<file path="config.mk">
export PLATFORM = ihp-sg13g2
export DESIGN_NAME = apb_master_mc_flat
export DESIGN_NICKNAME = d
export VERILOG_FILES = /design/src/rtl/apb_master_mc_if.sv /design/src/rtl/apb_master_mc.sv /design/src/flat_wrapper.sv
export SDC_FILE = /design/constraint.sdc
export NUM_CORES = 1
export LEC_CHECK = 0
export BUFFER_PORTS_ARGS = -buffer_cell sg13g2_buf_2
export CORE_ASPECT_RATIO = 2
export CORE_UTILIZATION = 43
export CTS_CLUSTER_DIAMETER = 50
export DETAILED_ROUTE_END_ITERATION = 10
export PLACE_DENSITY = 0.83
export SLEW_MARGIN = 20
export SYNTH_ARGS = -nofsm -noshare
export SYNTH_HDL_FRONTEND = slang
export SYNTH_SLANG_ARGS = --single-unit
</file>
<file path="constraint.sdc">
create_clock -name PCLK -period 1.1 [get_ports PCLK]
set_clock_uncertainty 0.2 [all_clocks]
set_input_delay 0.055 -clock PCLK [delete_from_list [all_inputs] [get_ports PCLK]]
set_output_delay 0.055 -clock PCLK [all_outputs]
set_load 0.1 [all_outputs]
</file>
<file path="src/rtl/apb_master_mc_if.sv">
// Request/response handshake and APB4 bus bundle for apb_master_mc.
// Latency: none, wiring only.
// Backpressure: req_ready gates requests; the APB side stalls on PREADY.
//
// Signal summary:
//   request  : req_valid/req_ready, req_write, req_slv, req_addr, req_wdata, req_strb
//   response : rsp_valid (one-cycle pulse), rsp_rdata, rsp_err
//   APB      : PADDR, PSEL (one-hot), PENABLE, PWRITE, PWDATA, PSTRB, PRDATA, PREADY, PSLVERR
// Modports: master = the bus master's view, slave = the view of requester + peripherals.
interface apb_master_mc_if #(
    parameter int ADDR_WIDTH = 32,
    parameter int DATA_WIDTH = 32,
    parameter int NUM_SLAVES = 4
);
    logic                      req_valid;
    logic                      req_ready;
    logic                      req_write;
    logic [3:0]                req_slv;
    logic [ADDR_WIDTH-1:0]     req_addr;
    logic [DATA_WIDTH-1:0]     req_wdata;
    logic [DATA_WIDTH/8-1:0]   req_strb;

    logic                      rsp_valid;
    logic [DATA_WIDTH-1:0]     rsp_rdata;
    logic                      rsp_err;

    logic [ADDR_WIDTH-1:0]     PADDR;
    logic [NUM_SLAVES-1:0]     PSEL;
    logic                      PENABLE;
    logic                      PWRITE;
    logic [DATA_WIDTH-1:0]     PWDATA;
    logic [DATA_WIDTH/8-1:0]   PSTRB;
    logic [DATA_WIDTH-1:0]     PRDATA;
    logic                      PREADY;
    logic                      PSLVERR;

    modport master (
        input  req_valid, req_write, req_slv, req_addr, req_wdata, req_strb,
        output req_ready,
        output rsp_valid, rsp_rdata, rsp_err,
        output PADDR, PSEL, PENABLE, PWRITE, PWDATA, PSTRB,
        input  PRDATA, PREADY, PSLVERR
    );

    modport slave (
        output req_valid, req_write, req_slv, req_addr, req_wdata, req_strb,
        input  req_ready,
        input  rsp_valid, rsp_rdata, rsp_err,
        input  PADDR, PSEL, PENABLE, PWRITE, PWDATA, PSTRB,
        output PRDATA, PREADY, PSLVERR
    );
endinterface

</file>
<file path="src/rtl/apb_master_mc.sv">
// Parametrised APB4 master: one request at a time, IDLE->SETUP->ACCESS, one-hot PSEL.
// Latency: rsp_valid 3 cycles after accept with zero wait states (2 for a decode error).
// Backpressure: req_ready high only in IDLE; ACCESS stalls on PREADY (bounded by the optional timeout).
//
// Ports: PCLK, PRESETn (async active-low) and bus (apb_master_mc_if.master) carrying the
//        request handshake, the one-cycle response strobe and the APB4 signals.
// Option: define APB_MST_TIMEOUT_EN to abort ACCESS after TIMEOUT_CYCLES cycles without PREADY.
//         Without it no counter is built and ACCESS waits indefinitely.
module apb_master_mc #(
    parameter int ADDR_WIDTH     = 32,
    parameter int DATA_WIDTH     = 32,
    parameter int NUM_SLAVES     = 4,
    parameter int TIMEOUT_CYCLES = 256
) (
    input  logic           PCLK,
    input  logic           PRESETn,
    apb_master_mc_if.master bus
);

    // Elaboration-time parameter sanity checks.
    if (!(DATA_WIDTH == 8 || DATA_WIDTH == 16 || DATA_WIDTH == 32)) begin : g_bad_dw
        $error("apb_master_mc: DATA_WIDTH must be 8, 16 or 32");
    end
    if (NUM_SLAVES < 1 || NUM_SLAVES > 16) begin : g_bad_ns
        $error("apb_master_mc: NUM_SLAVES must be 1..16");
    end
    if (TIMEOUT_CYCLES < 1) begin : g_bad_to
        $error("apb_master_mc: TIMEOUT_CYCLES must be at least 1");
    end

    typedef enum logic [1:0] {IDLE, SETUP, ACCESS, DECERR} state_t;

    // req_slv is 4 bits wide; compare on 5 bits so NUM_SLAVES = 16 works.
    localparam logic [4:0]            NSLV     = 5'(NUM_SLAVES);
    localparam logic [NUM_SLAVES-1:0] PSEL_ONE = NUM_SLAVES'(1);

    state_t state;

`ifdef APB_MST_TIMEOUT_EN
    localparam int CW = $clog2(TIMEOUT_CYCLES + 1);
    localparam logic [CW-1:0] CNT_LAST = CW'(TIMEOUT_CYCLES - 1);
    logic [CW-1:0] acc_cnt;
`endif

    always_ff @(posedge PCLK or negedge PRESETn) begin
        if (!PRESETn) begin
            state         <= IDLE;
            bus.req_ready <= 1'b0;
            bus.rsp_valid <= 1'b0;
            bus.rsp_rdata <= '0;
            bus.rsp_err   <= 1'b0;
            bus.PADDR     <= '0;
            bus.PSEL      <= '0;
            bus.PENABLE   <= 1'b0;
            bus.PWRITE    <= 1'b0;
            bus.PWDATA    <= '0;
            bus.PSTRB     <= '0;
`ifdef APB_MST_TIMEOUT_EN
            acc_cnt       <= '0;
`endif
        end else begin
            // Response fields are zero except on the single completion cycle.
            bus.rsp_valid <= 1'b0;
            bus.rsp_rdata <= '0;
            bus.rsp_err   <= 1'b0;

            case (state)
                IDLE: begin
                    // req_ready comes up on the first edge after reset release.
                    bus.req_ready <= 1'b1;
                    if (bus.req_valid && bus.req_ready) begin
                        bus.req_ready <= 1'b0;
                        if ({1'b0, bus.req_slv} < NSLV) begin
                            bus.PADDR   <= bus.req_addr;
                            bus.PWRITE  <= bus.req_write;
                            bus.PWDATA  <= bus.req_wdata;
                            bus.PSTRB   <= bus.req_write ? bus.req_strb : '0;
                            bus.PSEL    <= PSEL_ONE << bus.req_slv;
                            bus.PENABLE <= 1'b0;
`ifdef APB_MST_TIMEOUT_EN
                            acc_cnt     <= '0;
`endif
                            state       <= SETUP;
                        end else begin
                            // Out-of-range slave: no bus cycle, just an error response.
                            state <= DECERR;
                        end
                    end
                end

                SETUP: begin
                    bus.PENABLE <= 1'b1;
                    state       <= ACCESS;
                end

                ACCESS: begin
                    if (bus.PREADY) begin
                        // PRDATA/PSLVERR are only meaningful on this cycle.
                        bus.PSEL      <= '0;
                        bus.PENABLE   <= 1'b0;
                        bus.rsp_valid <= 1'b1;
                        bus.rsp_err   <= bus.PSLVERR;
                        bus.rsp_rdata <= bus.PWRITE ? '0 : bus.PRDATA;
                        bus.req_ready <= 1'b1;
                        state         <= IDLE;
                    end
`ifdef APB_MST_TIMEOUT_EN
                    // acc_cnt counts completed ACCESS cycles, so the last
                    // permitted cycle is the one where it equals limit-1.
                    else if (acc_cnt == CNT_LAST) begin
                        bus.PSEL      <= '0;
                        bus.PENABLE   <= 1'b0;
                        bus.rsp_valid <= 1'b1;
                        bus.rsp_err   <= 1'b1;
                        bus.req_ready <= 1'b1;
                        state         <= IDLE;
                    end else begin
                        acc_cnt <= acc_cnt + 1'b1;
                    end
`endif
                end

                DECERR: begin
                    bus.rsp_valid <= 1'b1;
                    bus.rsp_err   <= 1'b1;
                    bus.req_ready <= 1'b1;
                    state         <= IDLE;
                end

                default: begin
                    state <= IDLE;
                end
            endcase
        end
    end

endmodule

</file>
<file path="src/flat_wrapper.sv">
// flat-port wrapper written by rule: the top's interface ports become plain ports
module apb_master_mc_flat 
#(
    parameter int ADDR_WIDTH     = 32,
    parameter int DATA_WIDTH     = 32,
    parameter int NUM_SLAVES     = 4,
    parameter int TIMEOUT_CYCLES = 256
)
  (PCLK, PRESETn, bus_req_valid, bus_req_write, bus_req_slv, bus_req_addr, bus_req_wdata, bus_req_strb, bus_req_ready, bus_rsp_valid, bus_rsp_rdata, bus_rsp_err, bus_PADDR, bus_PSEL, bus_PENABLE, bus_PWRITE, bus_PWDATA, bus_PSTRB, bus_PRDATA, bus_PREADY, bus_PSLVERR);
  apb_master_mc_if #(.ADDR_WIDTH(ADDR_WIDTH), .DATA_WIDTH(DATA_WIDTH), .NUM_SLAVES(NUM_SLAVES)) bus_i ();
  input  logic PCLK;
  input  logic PRESETn;
  input wire logic [$bits(bus_i.req_valid)-1:0] bus_req_valid;
  input wire logic [$bits(bus_i.req_write)-1:0] bus_req_write;
  input wire logic [$bits(bus_i.req_slv)-1:0] bus_req_slv;
  input wire logic [$bits(bus_i.req_addr)-1:0] bus_req_addr;
  input wire logic [$bits(bus_i.req_wdata)-1:0] bus_req_wdata;
  input wire logic [$bits(bus_i.req_strb)-1:0] bus_req_strb;
  output wire logic [$bits(bus_i.req_ready)-1:0] bus_req_ready;
  output wire logic [$bits(bus_i.rsp_valid)-1:0] bus_rsp_valid;
  output wire logic [$bits(bus_i.rsp_rdata)-1:0] bus_rsp_rdata;
  output wire logic [$bits(bus_i.rsp_err)-1:0] bus_rsp_err;
  output wire logic [$bits(bus_i.PADDR)-1:0] bus_PADDR;
  output wire logic [$bits(bus_i.PSEL)-1:0] bus_PSEL;
  output wire logic [$bits(bus_i.PENABLE)-1:0] bus_PENABLE;
  output wire logic [$bits(bus_i.PWRITE)-1:0] bus_PWRITE;
  output wire logic [$bits(bus_i.PWDATA)-1:0] bus_PWDATA;
  output wire logic [$bits(bus_i.PSTRB)-1:0] bus_PSTRB;
  input wire logic [$bits(bus_i.PRDATA)-1:0] bus_PRDATA;
  input wire logic [$bits(bus_i.PREADY)-1:0] bus_PREADY;
  input wire logic [$bits(bus_i.PSLVERR)-1:0] bus_PSLVERR;
  assign bus_i.req_valid = bus_req_valid;
  assign bus_i.req_write = bus_req_write;
  assign bus_i.req_slv = bus_req_slv;
  assign bus_i.req_addr = bus_req_addr;
  assign bus_i.req_wdata = bus_req_wdata;
  assign bus_i.req_strb = bus_req_strb;
  assign bus_req_ready = bus_i.req_ready;
  assign bus_rsp_valid = bus_i.rsp_valid;
  assign bus_rsp_rdata = bus_i.rsp_rdata;
  assign bus_rsp_err = bus_i.rsp_err;
  assign bus_PADDR = bus_i.PADDR;
  assign bus_PSEL = bus_i.PSEL;
  assign bus_PENABLE = bus_i.PENABLE;
  assign bus_PWRITE = bus_i.PWRITE;
  assign bus_PWDATA = bus_i.PWDATA;
  assign bus_PSTRB = bus_i.PSTRB;
  assign bus_i.PRDATA = bus_PRDATA;
  assign bus_i.PREADY = bus_PREADY;
  assign bus_i.PSLVERR = bus_PSLVERR;
  apb_master_mc #(.ADDR_WIDTH(ADDR_WIDTH), .DATA_WIDTH(DATA_WIDTH), .NUM_SLAVES(NUM_SLAVES), .TIMEOUT_CYCLES(TIMEOUT_CYCLES)) u_core (.PCLK(PCLK), .PRESETn(PRESETn), .bus(bus_i));
endmodule
</file>
Yosys cells after proc, flatten, opt, wreduce, memory -nomap -nowiden. Index checks and enable logic that the tools add are counted. W data, S select, Z words.

Register bits after elaboration: 111. Latch bits: 0. RAM bits: 0. ROM bits: 0. Input bits: 110. Word-level logic and storage cells: 52. Memories: 0.

Add/sub/neg operators: 0. Multiply operators: 0. Divide/modulo/power cells: 0. Order comparisons: 1. Equality and inequality tests: 6. Shift-type cells: 1. Muxes and demuxes: 23. Bitwise logic cells: 0. Reductions and logical operators: 10.

Operator list (number): $mux W32 (3); $mux W4 (4); $pmux W2 S4 (1); $pmux W4 S2 (1); $reduce_and A4 Y1 (2); $mux W1 (7); $mux W2 (3); $pmux W1 S3 (2); $reduce_bool A3 Y1 (2); $eq A2 B2 Y1 const B (2); $lt A4 B3 Y1 const B (1); $ne A2 B1 Y1 const B (2); $pmux W1 S2 (2); $reduce_and A2 Y1 (2); $shl A1 B4 Y4 const A (1); $reduce_and A3 Y1 (1); $eq A2 B1 Y1 const B (1); $logic_not A2 Y1 (1); $ne A2 B2 Y1 const B (1); $reduce_bool A2 Y1 (1); $logic_and A1 B1 Y1 (1).

Depth between registers and ports, before layout. Gate-level depths: netlist of run 1.

Depth after elaboration: 4. Depth in mapped cells: 7. Depth with buffers taken out: 3.

Worst setup path before layout of run 1. OpenSTA, ideal clock, no wires.

Path kind: register to register. Start: register u_core.bus.req_ready (netlist name). End: register u_core.bus.PADDR[0] (netlist name). Library setup time: 0.124 ns. Arrival time: 1.189 ns. Data required time: 0.776 ns. Slack: -0.413 ns. Stages on the path, launching flop included: 7. Path buffers: 3. Clock period less this slack: 1.513 ns. Cell sequence: dfrbpq_1 > nand2_1 > or4_1 > buf_4 > buf_16 > buf_16 > mux2_1.

Cells in the longest elaborated chain, start to end: 2.

Ends and longest elaborated chain: $logic_and A1 B1 Y1 (line apb_master_mc.sv:71) `if (bus.req_valid && bus.req_ready) begin`; $reduce_and A3 Y1 (no source line).

No other way between the ends. A chain may end at the register's enable or synchronous reset.

Worst setup path after layout of run 1.
Start: register u_core.state[0]. End: register u_core.bus.PWDATA[24] (netlist name).

Cells in the longest elaborated chain, start to end: 2.

Ends and longest elaborated chain: from (decl) (line apb_master_mc.sv:37) `state_t state;`; from (signal assigned) (line apb_master_mc.sv:47) `state <= IDLE;`; from (signal assigned) (line apb_master_mc.sv:83) `state <= SETUP;`; from (signal assigned) (line apb_master_mc.sv:86) `state <= DECERR;`; $logic_not A2 Y1 (line apb_master_mc.sv:67) `case (state)`; $reduce_and A3 Y1 (no source line).

No other way between the ends.

==> flow_summary.json, run 1 <==
{
  "core-area_um2": 17500,
  "ys_seq_area_share_pct": 70.0,
  "grt_max_degree": 17,
  "grt_pass1_vias": 3853,
  "syn-num-nets": 375,
  "grt_overflow": 0,
  "hp-class": "input port to flop",
  "clk_latency_ns": 0.29,
  "syn_inst": 265,
  "critPathKind": "flop to flop",
  "antenna_left": 0,
  "synth.area.top_cells": "dfrbpq_1, mux2_1, and2_1",
  "clock-sinks": 111,
  "power_uw": 19900,
  "multi_input_area_um2": 1920,
  "htree_levels": 4,
  "grt_pass1_wl_um": 32600,
  "synth_commonest_cells": "dfrbpq_1, mux2_1, and2_1",
  "nFillCells": 626,
  "synth_top_cell_area_share_pct": 70.0,
  "fmax_mhz": 848,
  "finalCritPeriodShare_pct": 107,
  "cts_tree": "built",
  "wire_per_inst_um": 33.9,
  "num_vias": 3627,
  "ys_warn_count": 1,
  "grt_use_total_pct": 10.6,
  "critPathLaunchType": "flop",
  "startpoint": "u_core.state[0]",
  "fin_ws_ns": -0.0793,
  "finalCriticalPeriod_ns": 1.18,
  "antenna_found_initial": 0,
  "start_util_pct": 44.4,
  "violations": "negative hold slack, max-fanout violations, negative setup slack",
  "end_kind": "flop",
  "rsz0062_at_grt": "true",
  "power_leakage_uw": 0.434,
  "syn_area_um2": 7770,
  "antennaDiodeCount": 0,
  "taps": 0,
  "cts_buffer_depth": 2,
  "die_h_um": 225,
  "cts_buffers": 17,
  "finalSetupViolCount": 100,
  "max-cap-violations": 0,
  "whs_ns": -0.118,
  "synth.avg_cell_area_um2": 29.3,
  "cts_hold_buffers": 107,
  "via_per_inst": 5.45,
  "fp.dieW_um": 130,
  "fin_cells": 666,
  "slew_violations": 0,
  "dr.first_iter.drc_count": 214,
  "dr.pass1.iters": 4,
  "powerDensity_nw_per_um2": 1510,
  "irDropWorstVdd_mv": 22.0,
  "synth_cell_types": 21,
  "min_from": "bus_req_valid",
  "dp_cells": 517,
  "hold_viol_final": 2,
  "crit_chain": "or4_1 -> buf_8 -> buf_16 -> buf_2 -> mux2_1",
  "ys_ff_latch": 111,
  "yosys.cell_count.top_type": "dfrbpq_1",
  "gp_congestion": 0.601,
  "path_max_fanout": 7,
  "post-route-cell-area_um2": 13200,
  "status": "finished with violations",
  "port_buffers": 218,
  "fin_nets": 764,
  "tightest_slew_ns": 0.246,
  "fin_setup_tns_ns": -4.11,
  "ff2ff_setup_slack_ns": -0.08,
  "cp.arrival_ns": 1.15,
  "clk_pin_slew_ns": 0.03,
  "root_buffer": "buf_8",
  "layout.area.seq_um2": 5450,
  "die_area_um2": 29300,
  "crit_required_ns": 1.07,
  "max_slew_margin_pct": 90.2,
  "cp_slowest_cell": "or4_1",
  "ys.flop_type": "dfrbpq_1",
  "postRouteWirelength_um": 22600,
  "yosys.area.top_type": "dfrbpq_1",
  "hpwl_um": 15100,
  "row_count": 49,
  "r2r-start": "u_core.state[0]",
  "drv_fanout": 1,
  "synthToLayoutAreaGrowth_pct": 69.5,
  "critPathMaxStageDelay_ns": 0.22,
  "drive_gt1_share_pct": 42.5,
  "place_area_um2": 10100,
  "drc": 0,
  "io_pins": 219
}
[cell usage in the layout, fill, tap and decap left out, drive strengths merged]
| cell | netlist | final |
|---|---|---|
| a22oi | 1 | 1 |
| nand2b | 2 | 2 |
| nor4 | 4 | 4 |
| a21o | 1 | 1 |
| and3 | 1 | 1 |
| or4 | 1 | 1 |
| buf | 14 | 307 |
| a21oi | 2 | 2 |
| nor2 | 4 | 4 |
| o21ai | 2 | 2 |
| inv | 4 | 5 |
| nand2 | 1 | 1 |
| dfrbpq | 111 | 111 |
| or2 | 1 | 1 |
| and2 | 40 | 40 |
| nand3b | 1 | 1 |
| nor2b | 2 | 2 |
| mux2 | 73 | 73 |
| dlygate4sd3 | 0 | 107 |
[worst paths after layout]
kind | depth (start not counted) | to
worst max register to register | 5 | u_core.bus.PWDATA[24]
max in group asynchronous | 4 | u_core.bus.PADDR[31]
worst min register to register | 1 | u_core.bus.PADDR[16]
worst max-delay path | 5 | u_core.bus.PWDATA[24]
worst min-delay path | 5 | u_core.state[0]
min in group asynchronous | 3 | u_core.bus.PADDR[12]
[final cells by class]
| type | count | share of cell area [%] |
|---|---|---|
| clock buffers | 30 | 6.40 |
| multi-input cells | 136 | 14.6 |
| repair buffers | 384 | 37.5 |
| inverters | 4 | 0.165 |
| clock inverters | 1 | 0.0413 |
| flip-flops and latches | 111 | 41.3 |
[kinds of logic after synthesis]
family | synth area share (%)
buffers and inverters | 5.39
AOI/OAI and AO/OA | 0.770
muxes | 17.0
and+or+nand+nor | 6.84
DFF | 70.0
[metrics by stage]
step	hold WS, ns	setup slack, ns	util (%)
5_1_grt	-0.121	-0.112	75.2
3_5_place_dp	0.00593	-0.0811	57.6
2_1_floorplan	-0.0585	-0.193	-
4_1_cts	-0.201	-0.0614	73.9
3_3_place_gp	0.00545	-0.0616	57.6
6_report	-0.118	-0.0793	75.2
[routing by layer]
layer / routed length [µm] / track usage [%] / vias up
Metal1: - / - / 1787
Metal2: 13300 / 30.0 / 1749
Metal3: 8420 / 13.4 / 91
Metal4: 869 / 1.20 / 0
Metal5: 0 / 0 / -
[timing repair]
item | 4_1_cts | 5_1_grt
cloned | 0 | 0
endpoints found under the hold margin | 124 | 2
resized for setup | 15 | 20
setup buffers | 7 | 6
pin swaps | 4 | 23
endpoints found under the setup margin | 88 | 105
[critical path, delay by kind of cell, from the launching register on]
family                 cells  cell delay, ns
and+or+nand+nor            1            0.22
DFF                        1            0.20
muxes                      1            0.14
buffers and inverters      3            0.28
[state kept, by name (all words and copies together), names as in the netlist]
signal and count:
u_core.bus.PADDR 32, u_core.bus.PENABLE 1, u_core.bus.PSEL 4, u_core.bus.PSTRB 4, u_core.bus.PWDATA 32, u_core.bus.PWRITE 1, u_core.bus.req_ready 1, u_core.bus.rsp_err 1
u_core.bus.rsp_rdata 32, u_core.bus.rsp_valid 1, u_core.state 2
[power by group]
group / internal [µW] / total [µW] / switching, µW
sequential: 7510 / 8040 / 526
combinational: 2250 / 8390 / 6140
clock: 2310 / 3460 / 1150
total: 12100 / 19900 / 7810
No activity file was read; power rests on OpenSTA's default activity.
==> run 2, diff against run 1 <==
PLACE_DENSITY = 0.79   (was 0.83)
==> flow_summary.json, run 2 (synthesis results as in run 1) <==
{
  "status": "finished with violations",
  "violations": "max-fanout violations, negative setup slack",
  "htree_levels": 4,
  "p_switching_uw": 7750,
  "grt_overflow": 0,
  "critPathKind": "flop to flop",
  "port_buffers": 218,
  "drive_gt1_share_pct": 42.4,
  "dr.first_iter.drc_count": 215,
  "postRouteWirelength_um": 21700,
  "rsz0062_at_grt": "true",
  "cts_buffers": 17,
  "wire_per_inst_um": 32.6,
  "hp-class": "input port to flop",
  "crit_chain": "nand2_2 -> or4_1 -> buf_8 -> buf_2 -> buf_8 -> mux2_1",
  "core-area_um2": 17500,
  "nFillCells": 626,
  "max_slew_margin_pct": 90.7,
  "cp_top_family": "buffers and inverters",
  "grt_max_degree": 17,
  "clk_latency_ns": 0.30,
  "fmax_mhz": 868,
  "via_per_inst": 5.33,
  "mostFrequentLayoutCell": "buf_2",
  "end_kind": "flop",
  "dp_worst_setup_slack_ns": -0.122,
  "fin_ws_ns": -0.0521,
  "io_pins": 219,
  "drv_fanout": 1,
  "antennaDiodeCount": 0,
  "tightest_slew_ns": 0.233,
  "gp_congestion": 0.598,
  "clock-sinks": 111,
  "grt_pass1_vias": 3755,
  "dr.pass1.iters": 4,
  "irDropWorstVdd_mv": 20.1,
  "critical_path_buf_inv_count": 3,
  "most-common-layout-cells": "buf_2, dfrbpq_1, dlygate4sd3_1",
  "p_comb_share_pct": 42.1,
  "clock_power_share_pct": 17.4,
  "max-cap-violations": 0,
  "cts_buffer_depth": 2,
  "antenna_left": 0,
  "critPathMaxStageDelay_ns": 0.18,
  "powerDensity_nw_per_um2": 1510,
  "antenna_found_initial": 0,
  "clk_pin_slew_ns": 0.03,
  "path_max_fanout": 8,
  "grt_pass1_wl_um": 31600,
  "cp_slowest_cell": "dfrbpq_2",
  "critPathLaunchType": "flop",
  "hold_viol_final": 0,
  "start_util_pct": 44.4,
  "netSwitchingFraction_pct": 39.2,
  "fp.dieW_um": 130,
  "taps": 0,
  "power_leakage_uw": 0.439,
  "finalCriticalPeriod_ns": 1.15,
  "p_int_uw": 12000,
  "slew_violations": 0,
  "row_count": 49,
  "grt_use_total_pct": 10.2,
  "synthToLayoutAreaGrowth_pct": 68.4,
  "cts_tree": "built",
  "cp.arrival_ns": 1.13,
  "fin_nets": 765,
  "finalSetupViolCount": 79,
  "die_h_um": 225,
  "root_buffer": "buf_8",
  "die_area_um2": 29300,
  "hpwl_um": 15400,
  "finalCritPeriodShare_pct": 105,
  "fin_setup_tns_ns": -2.06,
  "drc": 0,
  "biggestRegsByFlops": "u_core.bus.PADDR (32), u_core.bus.PWDATA (32), u_core.bus.rsp_rdata (32)",
  "num_vias": 3552,
  "crit_required_ns": 1.08,
  "cp_common_cell": "buf_8",
  "seq_power_share_pct": 40.5
}
run 2: cell types whose count changed in the layout (fill, tap and decap cells not counted), moves of 2 or more:
cell	delta
dfrbpq_2	-2
buf_16	-5
dfrbpq_1	+2
buf_8	+6
run 2: final timing paths:
kind / startpoint / to / slack [ns] / depth (start not counted)
worst max register to register: u_core.bus.req_ready / u_core.bus.PADDR[31] / -0.05 / 6
worst min register to register: u_core.bus.PADDR[9] / u_core.bus.PADDR[9] / 0.12 / 1
min in group asynchronous: PRESETn / u_core.bus.rsp_rdata[1] / 0.29 / 3
max in group asynchronous: PRESETn / u_core.bus.rsp_rdata[12] / 0.11 / 5
worst min-delay path: bus_req_valid / u_core.state[0] / 0.0007 / 7
worst max-delay path: u_core.bus.req_ready / u_core.bus.PADDR[31] / -0.05 / 6
run 2: timing repair:
item                                   CTS  global route
hold buffers                           107             0
pin swaps                               11            22
gates resized for setup                 28            13
setup buffers                           10             2
endpoints found under the hold margin  138             0
setup endpoints to repair              102           114
run 2: cell type report:
class,count,area [µm²],share of cell area [%]
Multi-Input combinational cell,136,1940,14.8
Timing Repair Buffer,385,4840,37.0
Clock buffer,30,844,6.44
Inverter,4,21.8,0.166
Clock inverter,1,5.44,0.0416
Sequential cell,111,5440,41.6
run 2: per-stage QoR:
| step | instance area [µm²] | std cells | total power (µW) | hold slack, ns | util, % |
|---|---|---|---|---|---|
| after global routing | 13100 | 667 | 20300 | 0.0194 | 74.8 |
| after CTS | 13000 | 669 | 19700 | 0.0559 | 74.2 |
| after global placement | 9960 | 520 | 15700 | 0.00653 | 56.9 |
| final | 13100 | 667 | 19800 | 0.000709 | 74.8 |
| after detailed placement | 9970 | 521 | 15800 | 0.00699 | 56.9 |
| after floorplan | 7780 | 265 | 14000 | -0.0585 | - |
run 2: power by group through the flow:
stage	sequential [µW]	combinational, µW	clock (µW)
2_1_floorplan	12900	1110	0
3_3_place_gp	8000	7650	0
3_5_place_dp	8030	7750	0
4_1_cts	8000	8190	3480
5_1_grt	8130	8560	3640
6_report	8020	8330	3430
run 2: worst min-delay path: cells and delay by family:
family	cells	cell delay [ns]
and+or+nand+nor	2	0.07
buffers and inverters	5	0.34
run 2: routing by layer:
metal | global-route usage [%] | wire, µm | vias to the layer above
Metal1 | - | - | 1788
Metal2 | 29.8 | 12800 | 1657
Metal3 | 12.5 | 7770 | 107
Metal4 | 1.09 | 1110 | 0
Metal5 | 0 | 0 | -
==> run 3, diff against run 2 <==
SETUP_SLACK_MARGIN = 0.4   (was unset)
==> flow_summary.json, run 3 <==
{
  "status": "did not finish",
  "failing_step": "global routing",
  "stop_error": "[ERROR DPL-0038] Utilization greater than 100%, impossible to legalize",
  "hpwl_um": 14700,
  "ys_ff_latch": 111,
  "worst_endpoint": "u_core.bus.PWDATA[19]$_DFFE_PN0P_/D",
  "syn-num-nets": 375,
  "start_util_pct": 44.4,
  "synth_top_cell_area_share_pct": 70.0,
  "yosys.area_share.simple_pct": 6.84,
  "fp.dieW_um": 130,
  "yosys.area.top_type": "dfrbpq_1",
  "synth_commonest_cells": "dfrbpq_1, mux2_1, and2_1",
  "gp_congestion": 0.598,
  "synth_cell_types": 21,
  "port_buffers": 218,
  "root_buffer": "buf_8",
  "syn_inst": 265,
  "cts_buffer_depth": 2,
  "synth_compound_area_share_pct": 0.770,
  "synth.area.top_cells": "dfrbpq_1, mux2_1, and2_1",
  "worstEndpointType": "sequential cell input",
  "htree_levels": 4,
  "syn_area_um2": 7770,
  "die_h_um": 225,
  "synth.avg_cell_area_um2": 29.3,
  "io_pins": 219,
  "grt_max_degree": 17,
  "row_count": 49,
  "cts_buffers": 17,
  "clock-sinks": 111,
  "synthMuxAreaShare_pct": 17.0,
  "synth_xor_area_share_pct": 0,
  "ys_seq_area_share_pct": 70.0,
  "ys_warn_count": 1,
  "synth_comb_area_leader": "multiplexers",
  "ys.flop_type": "dfrbpq_1",
  "yosys.cell_count.top_type": "dfrbpq_1"
}
-- run 3: cell counts after synthesis --
No cell type changed its count.
-- run 3: cells by family after synthesis --
kind of cell,Yosys count
multiplexers,73
AO/OA/AOI/OAI,6
flip-flops,111
buffers and inverters,18
AND/OR/NAND/NOR,57
-- run 3: metrics by stage --
stage / TNS, ns / cells / area, µm² / worst slack [ns]
floorplan: -14.17 / 265 / 7840 / -0.193
global placement: -3.97 / 516 / 9940 / -0.0793
detailed placement: -4.58 / 516 / 9940 / -0.0936
CTS: -2.80 / 706 / 16400 / -0.0576
-- run 3: what timing repair did --
action                                 CTS
gates resized for setup                398
pin swaps                                4
setup endpoints to repair              220
gates cloned                             0
endpoints found under the hold margin  132
hold buffers                           103
setup buffers                           56
==> run 4, diff against run 3 <==
CORE_ASPECT_RATIO = unset   (was 2)
CORE_UTILIZATION = 40   (was 43)
CTS_CLUSTER_DIAMETER = unset   (was 50)
PLACE_DENSITY = unset   (was 0.79)
PLACE_DENSITY_LB_ADDON = 0.15   (was unset)
SETUP_SLACK_MARGIN = unset   (was 0.4)
clock period = 1.4 ns   (was 1.1 ns; I/O delays follow)
==> flow_summary.json, run 4 (synthesis results as in run 1) <==
{
  "grt_overflow": 0,
  "mostFrequentLayoutCell": "buf_2",
  "dr.first_iter.drc_count": 166,
  "fin_cells": 655,
  "via_per_inst": 5.16,
  "critPathLaunchType": "flop",
  "antennaDiodeCount": 0,
  "drv_fanout": 1,
  "grt_pass1_wl_um": 28900,
  "min_from": "bus_req_slv[2]",
  "fp.dieW_um": 174,
  "cp.arrival_ns": 1.27,
  "multi_input_area_um2": 1920,
  "rsz0062_at_grt": "false",
  "path_max_fanout": 8,
  "dp_cells": 514,
  "clk_pin_slew_ns": 0.03,
  "use_metal3_pct": 12.2,
  "utilization_pct": 65.8,
  "p_int_uw": 9240,
  "finalSetupViolCount": 0,
  "synthToLayoutAreaGrowth_pct": 59.9,
  "r2r-start": "u_core.bus.req_ready",
  "fin_setup_tns_ns": 0,
  "finalCriticalPeriod_ns": 1.29,
  "grt_max_degree": 17,
  "p_comb_share_pct": 40.8,
  "layout.area.seq_um2": 5440,
  "seq_power_share_pct": 41.2,
  "cts_tree": "built",
  "wl_metal4_um": 368,
  "io_pins": 219,
  "nFillCells": 846,
  "slew_violations": 0,
  "antenna_left": 0,
  "powerDensity_nw_per_um2": 1230,
  "num_vias": 3383,
  "finalCritPeriodShare_pct": 92.0,
  "clock-sinks": 111,
  "drc": 0,
  "netSwitchingFraction_pct": 39.3,
  "max-cap-violations": 0,
  "crit_required_ns": 1.38,
  "die_h_um": 174,
  "fin_nets": 752,
  "root_buffer": "buf_8",
  "postRouteWirelength_um": 19300,
  "wire_per_inst_um": 29.5,
  "tightest_slew_ns": 0.241,
  "row_count": 36,
  "clk_latency_ns": 0.30,
  "antenna_found_initial": 0,
  "dr.pass1.iters": 4,
  "p_switching_uw": 5980,
  "dp_worst_setup_slack_ns": 0.124,
  "hpwl_um": 14000,
  "grt_use_total_pct": 8.68,
  "ff2ff_setup_slack_ns": 0.11,
  "taps": 0,
  "cts_buffer_depth": 2,
  "critPathKind": "flop to flop",
  "grt_busiest_layer": "Metal2",
  "die_area_um2": 30400,
  "hold_viol_final": 0,
  "biggestRegsByFlops": "u_core.bus.PADDR (32), u_core.bus.PWDATA (32), u_core.bus.rsp_rdata (32)",
  "grtUsagemetal2_pct": 23.7,
  "status": "finished with violations",
  "wl_metal2_um": 11200,
  "fmax_mhz": 776,
  "drive_gt1_share_pct": 38.6,
  "core-area_um2": 18900,
  "cts_buffers": 17,
  "most-common-layout-cells": "buf_2, dfrbpq_1, dlygate4sd3_1",
  "irDropWorstVdd_mv": 20.7,
  "clock_power_share_pct": 18.1,
  "max_slew_margin_pct": 90.4,
  "hp-class": "input port to flop",
  "metal4_usage_pct": 0.119,
  "start_util_pct": 41.2,
  "wl_metal3_um": 7730,
  "violations": "max-fanout violations",
  "startpoint": "u_core.bus.req_ready",
  "end_kind": "flop",
  "cp_slowest_cell": "or4_1",
  "grt_pass1_vias": 3738,
  "power_leakage_uw": 0.532,
  "port_buffers": 218,
  "gp_congestion": 0.576,
  "htree_levels": 4,
  "crit_chain": "nand2_1 -> or4_1 -> buf_2 -> buf_1 -> mux2_1",
  "cts-resized-gates": 0,
  "fin_ws_ns": 0.112,
  "critPathMaxStageDelay_ns": 0.23
}
[run 4: final cells by class]
| cell class | instances | area share (%) |
|---|---|---|
| clock buffer | 31 | 6.85 |
| sequential | 111 | 43.8 |
| multi-input combinational | 136 | 15.4 |
| clock inverter | 1 | 0.0438 |
| inverter | 4 | 0.175 |
| timing repair buffer | 372 | 33.7 |
[run 4: path summary, 6_finish.rpt]
check / endpoint / cells past startpoint
setup / recovery: u_core.bus.PADDR[31] / 5
hold / removal: u_core.bus.PSEL[0] / 5
setup reg to reg: u_core.bus.PADDR[31] / 5
hold reg to reg: u_core.bus.PWDATA[11] / 1
max in group asynchronous: u_core.bus.PWDATA[18] / 4
min in group asynchronous: u_core.bus.PSEL[1] / 3
[run 4: power by group through the flow]
stage                     combinational (µW)  sequential, µW  clock, µW
final                                   6210            6270       2750
after global routing                    6410            6370       2930
after CTS                               6220            6270       2800
after detailed placement                6010            6300          0
after global placement                  5990            6280          0
after floorplan                          873           10100          0
[run 4: stage by stage]
stage | power (µW) | hold slack (ns) | instance area, µm²
CTS | 15300 | 0.00733 | 12400
global placement | 12300 | 0.0204 | 9790
detailed placement | 12300 | 0.0213 | 9790
global route | 15700 | 0.0337 | 12400
finish | 15200 | 0.0369 | 12400
floorplan | 11000 | -0.0435 | 7770
[run 4: repair_timing]
item,4_1_cts,5_1_grt
setup buffers,0,0
hold buffers,109,0
hold endpoints to repair,122,0
[run 4: layer usage]
layer | up-vias | part of all wire [%]
Metal3 | 49 | 40
Metal5 | - | 0
Metal4 | 0 | 1.9
Metal1 | 1763 | -
Metal2 | 1571 | 58
[run 4: critical path, delay by kind of cell (launching register included)]
family	cells	cell delay (ns)
buf+inv	2	0.30
flops	1	0.20
mux	1	0.15
simple gates	2	0.32
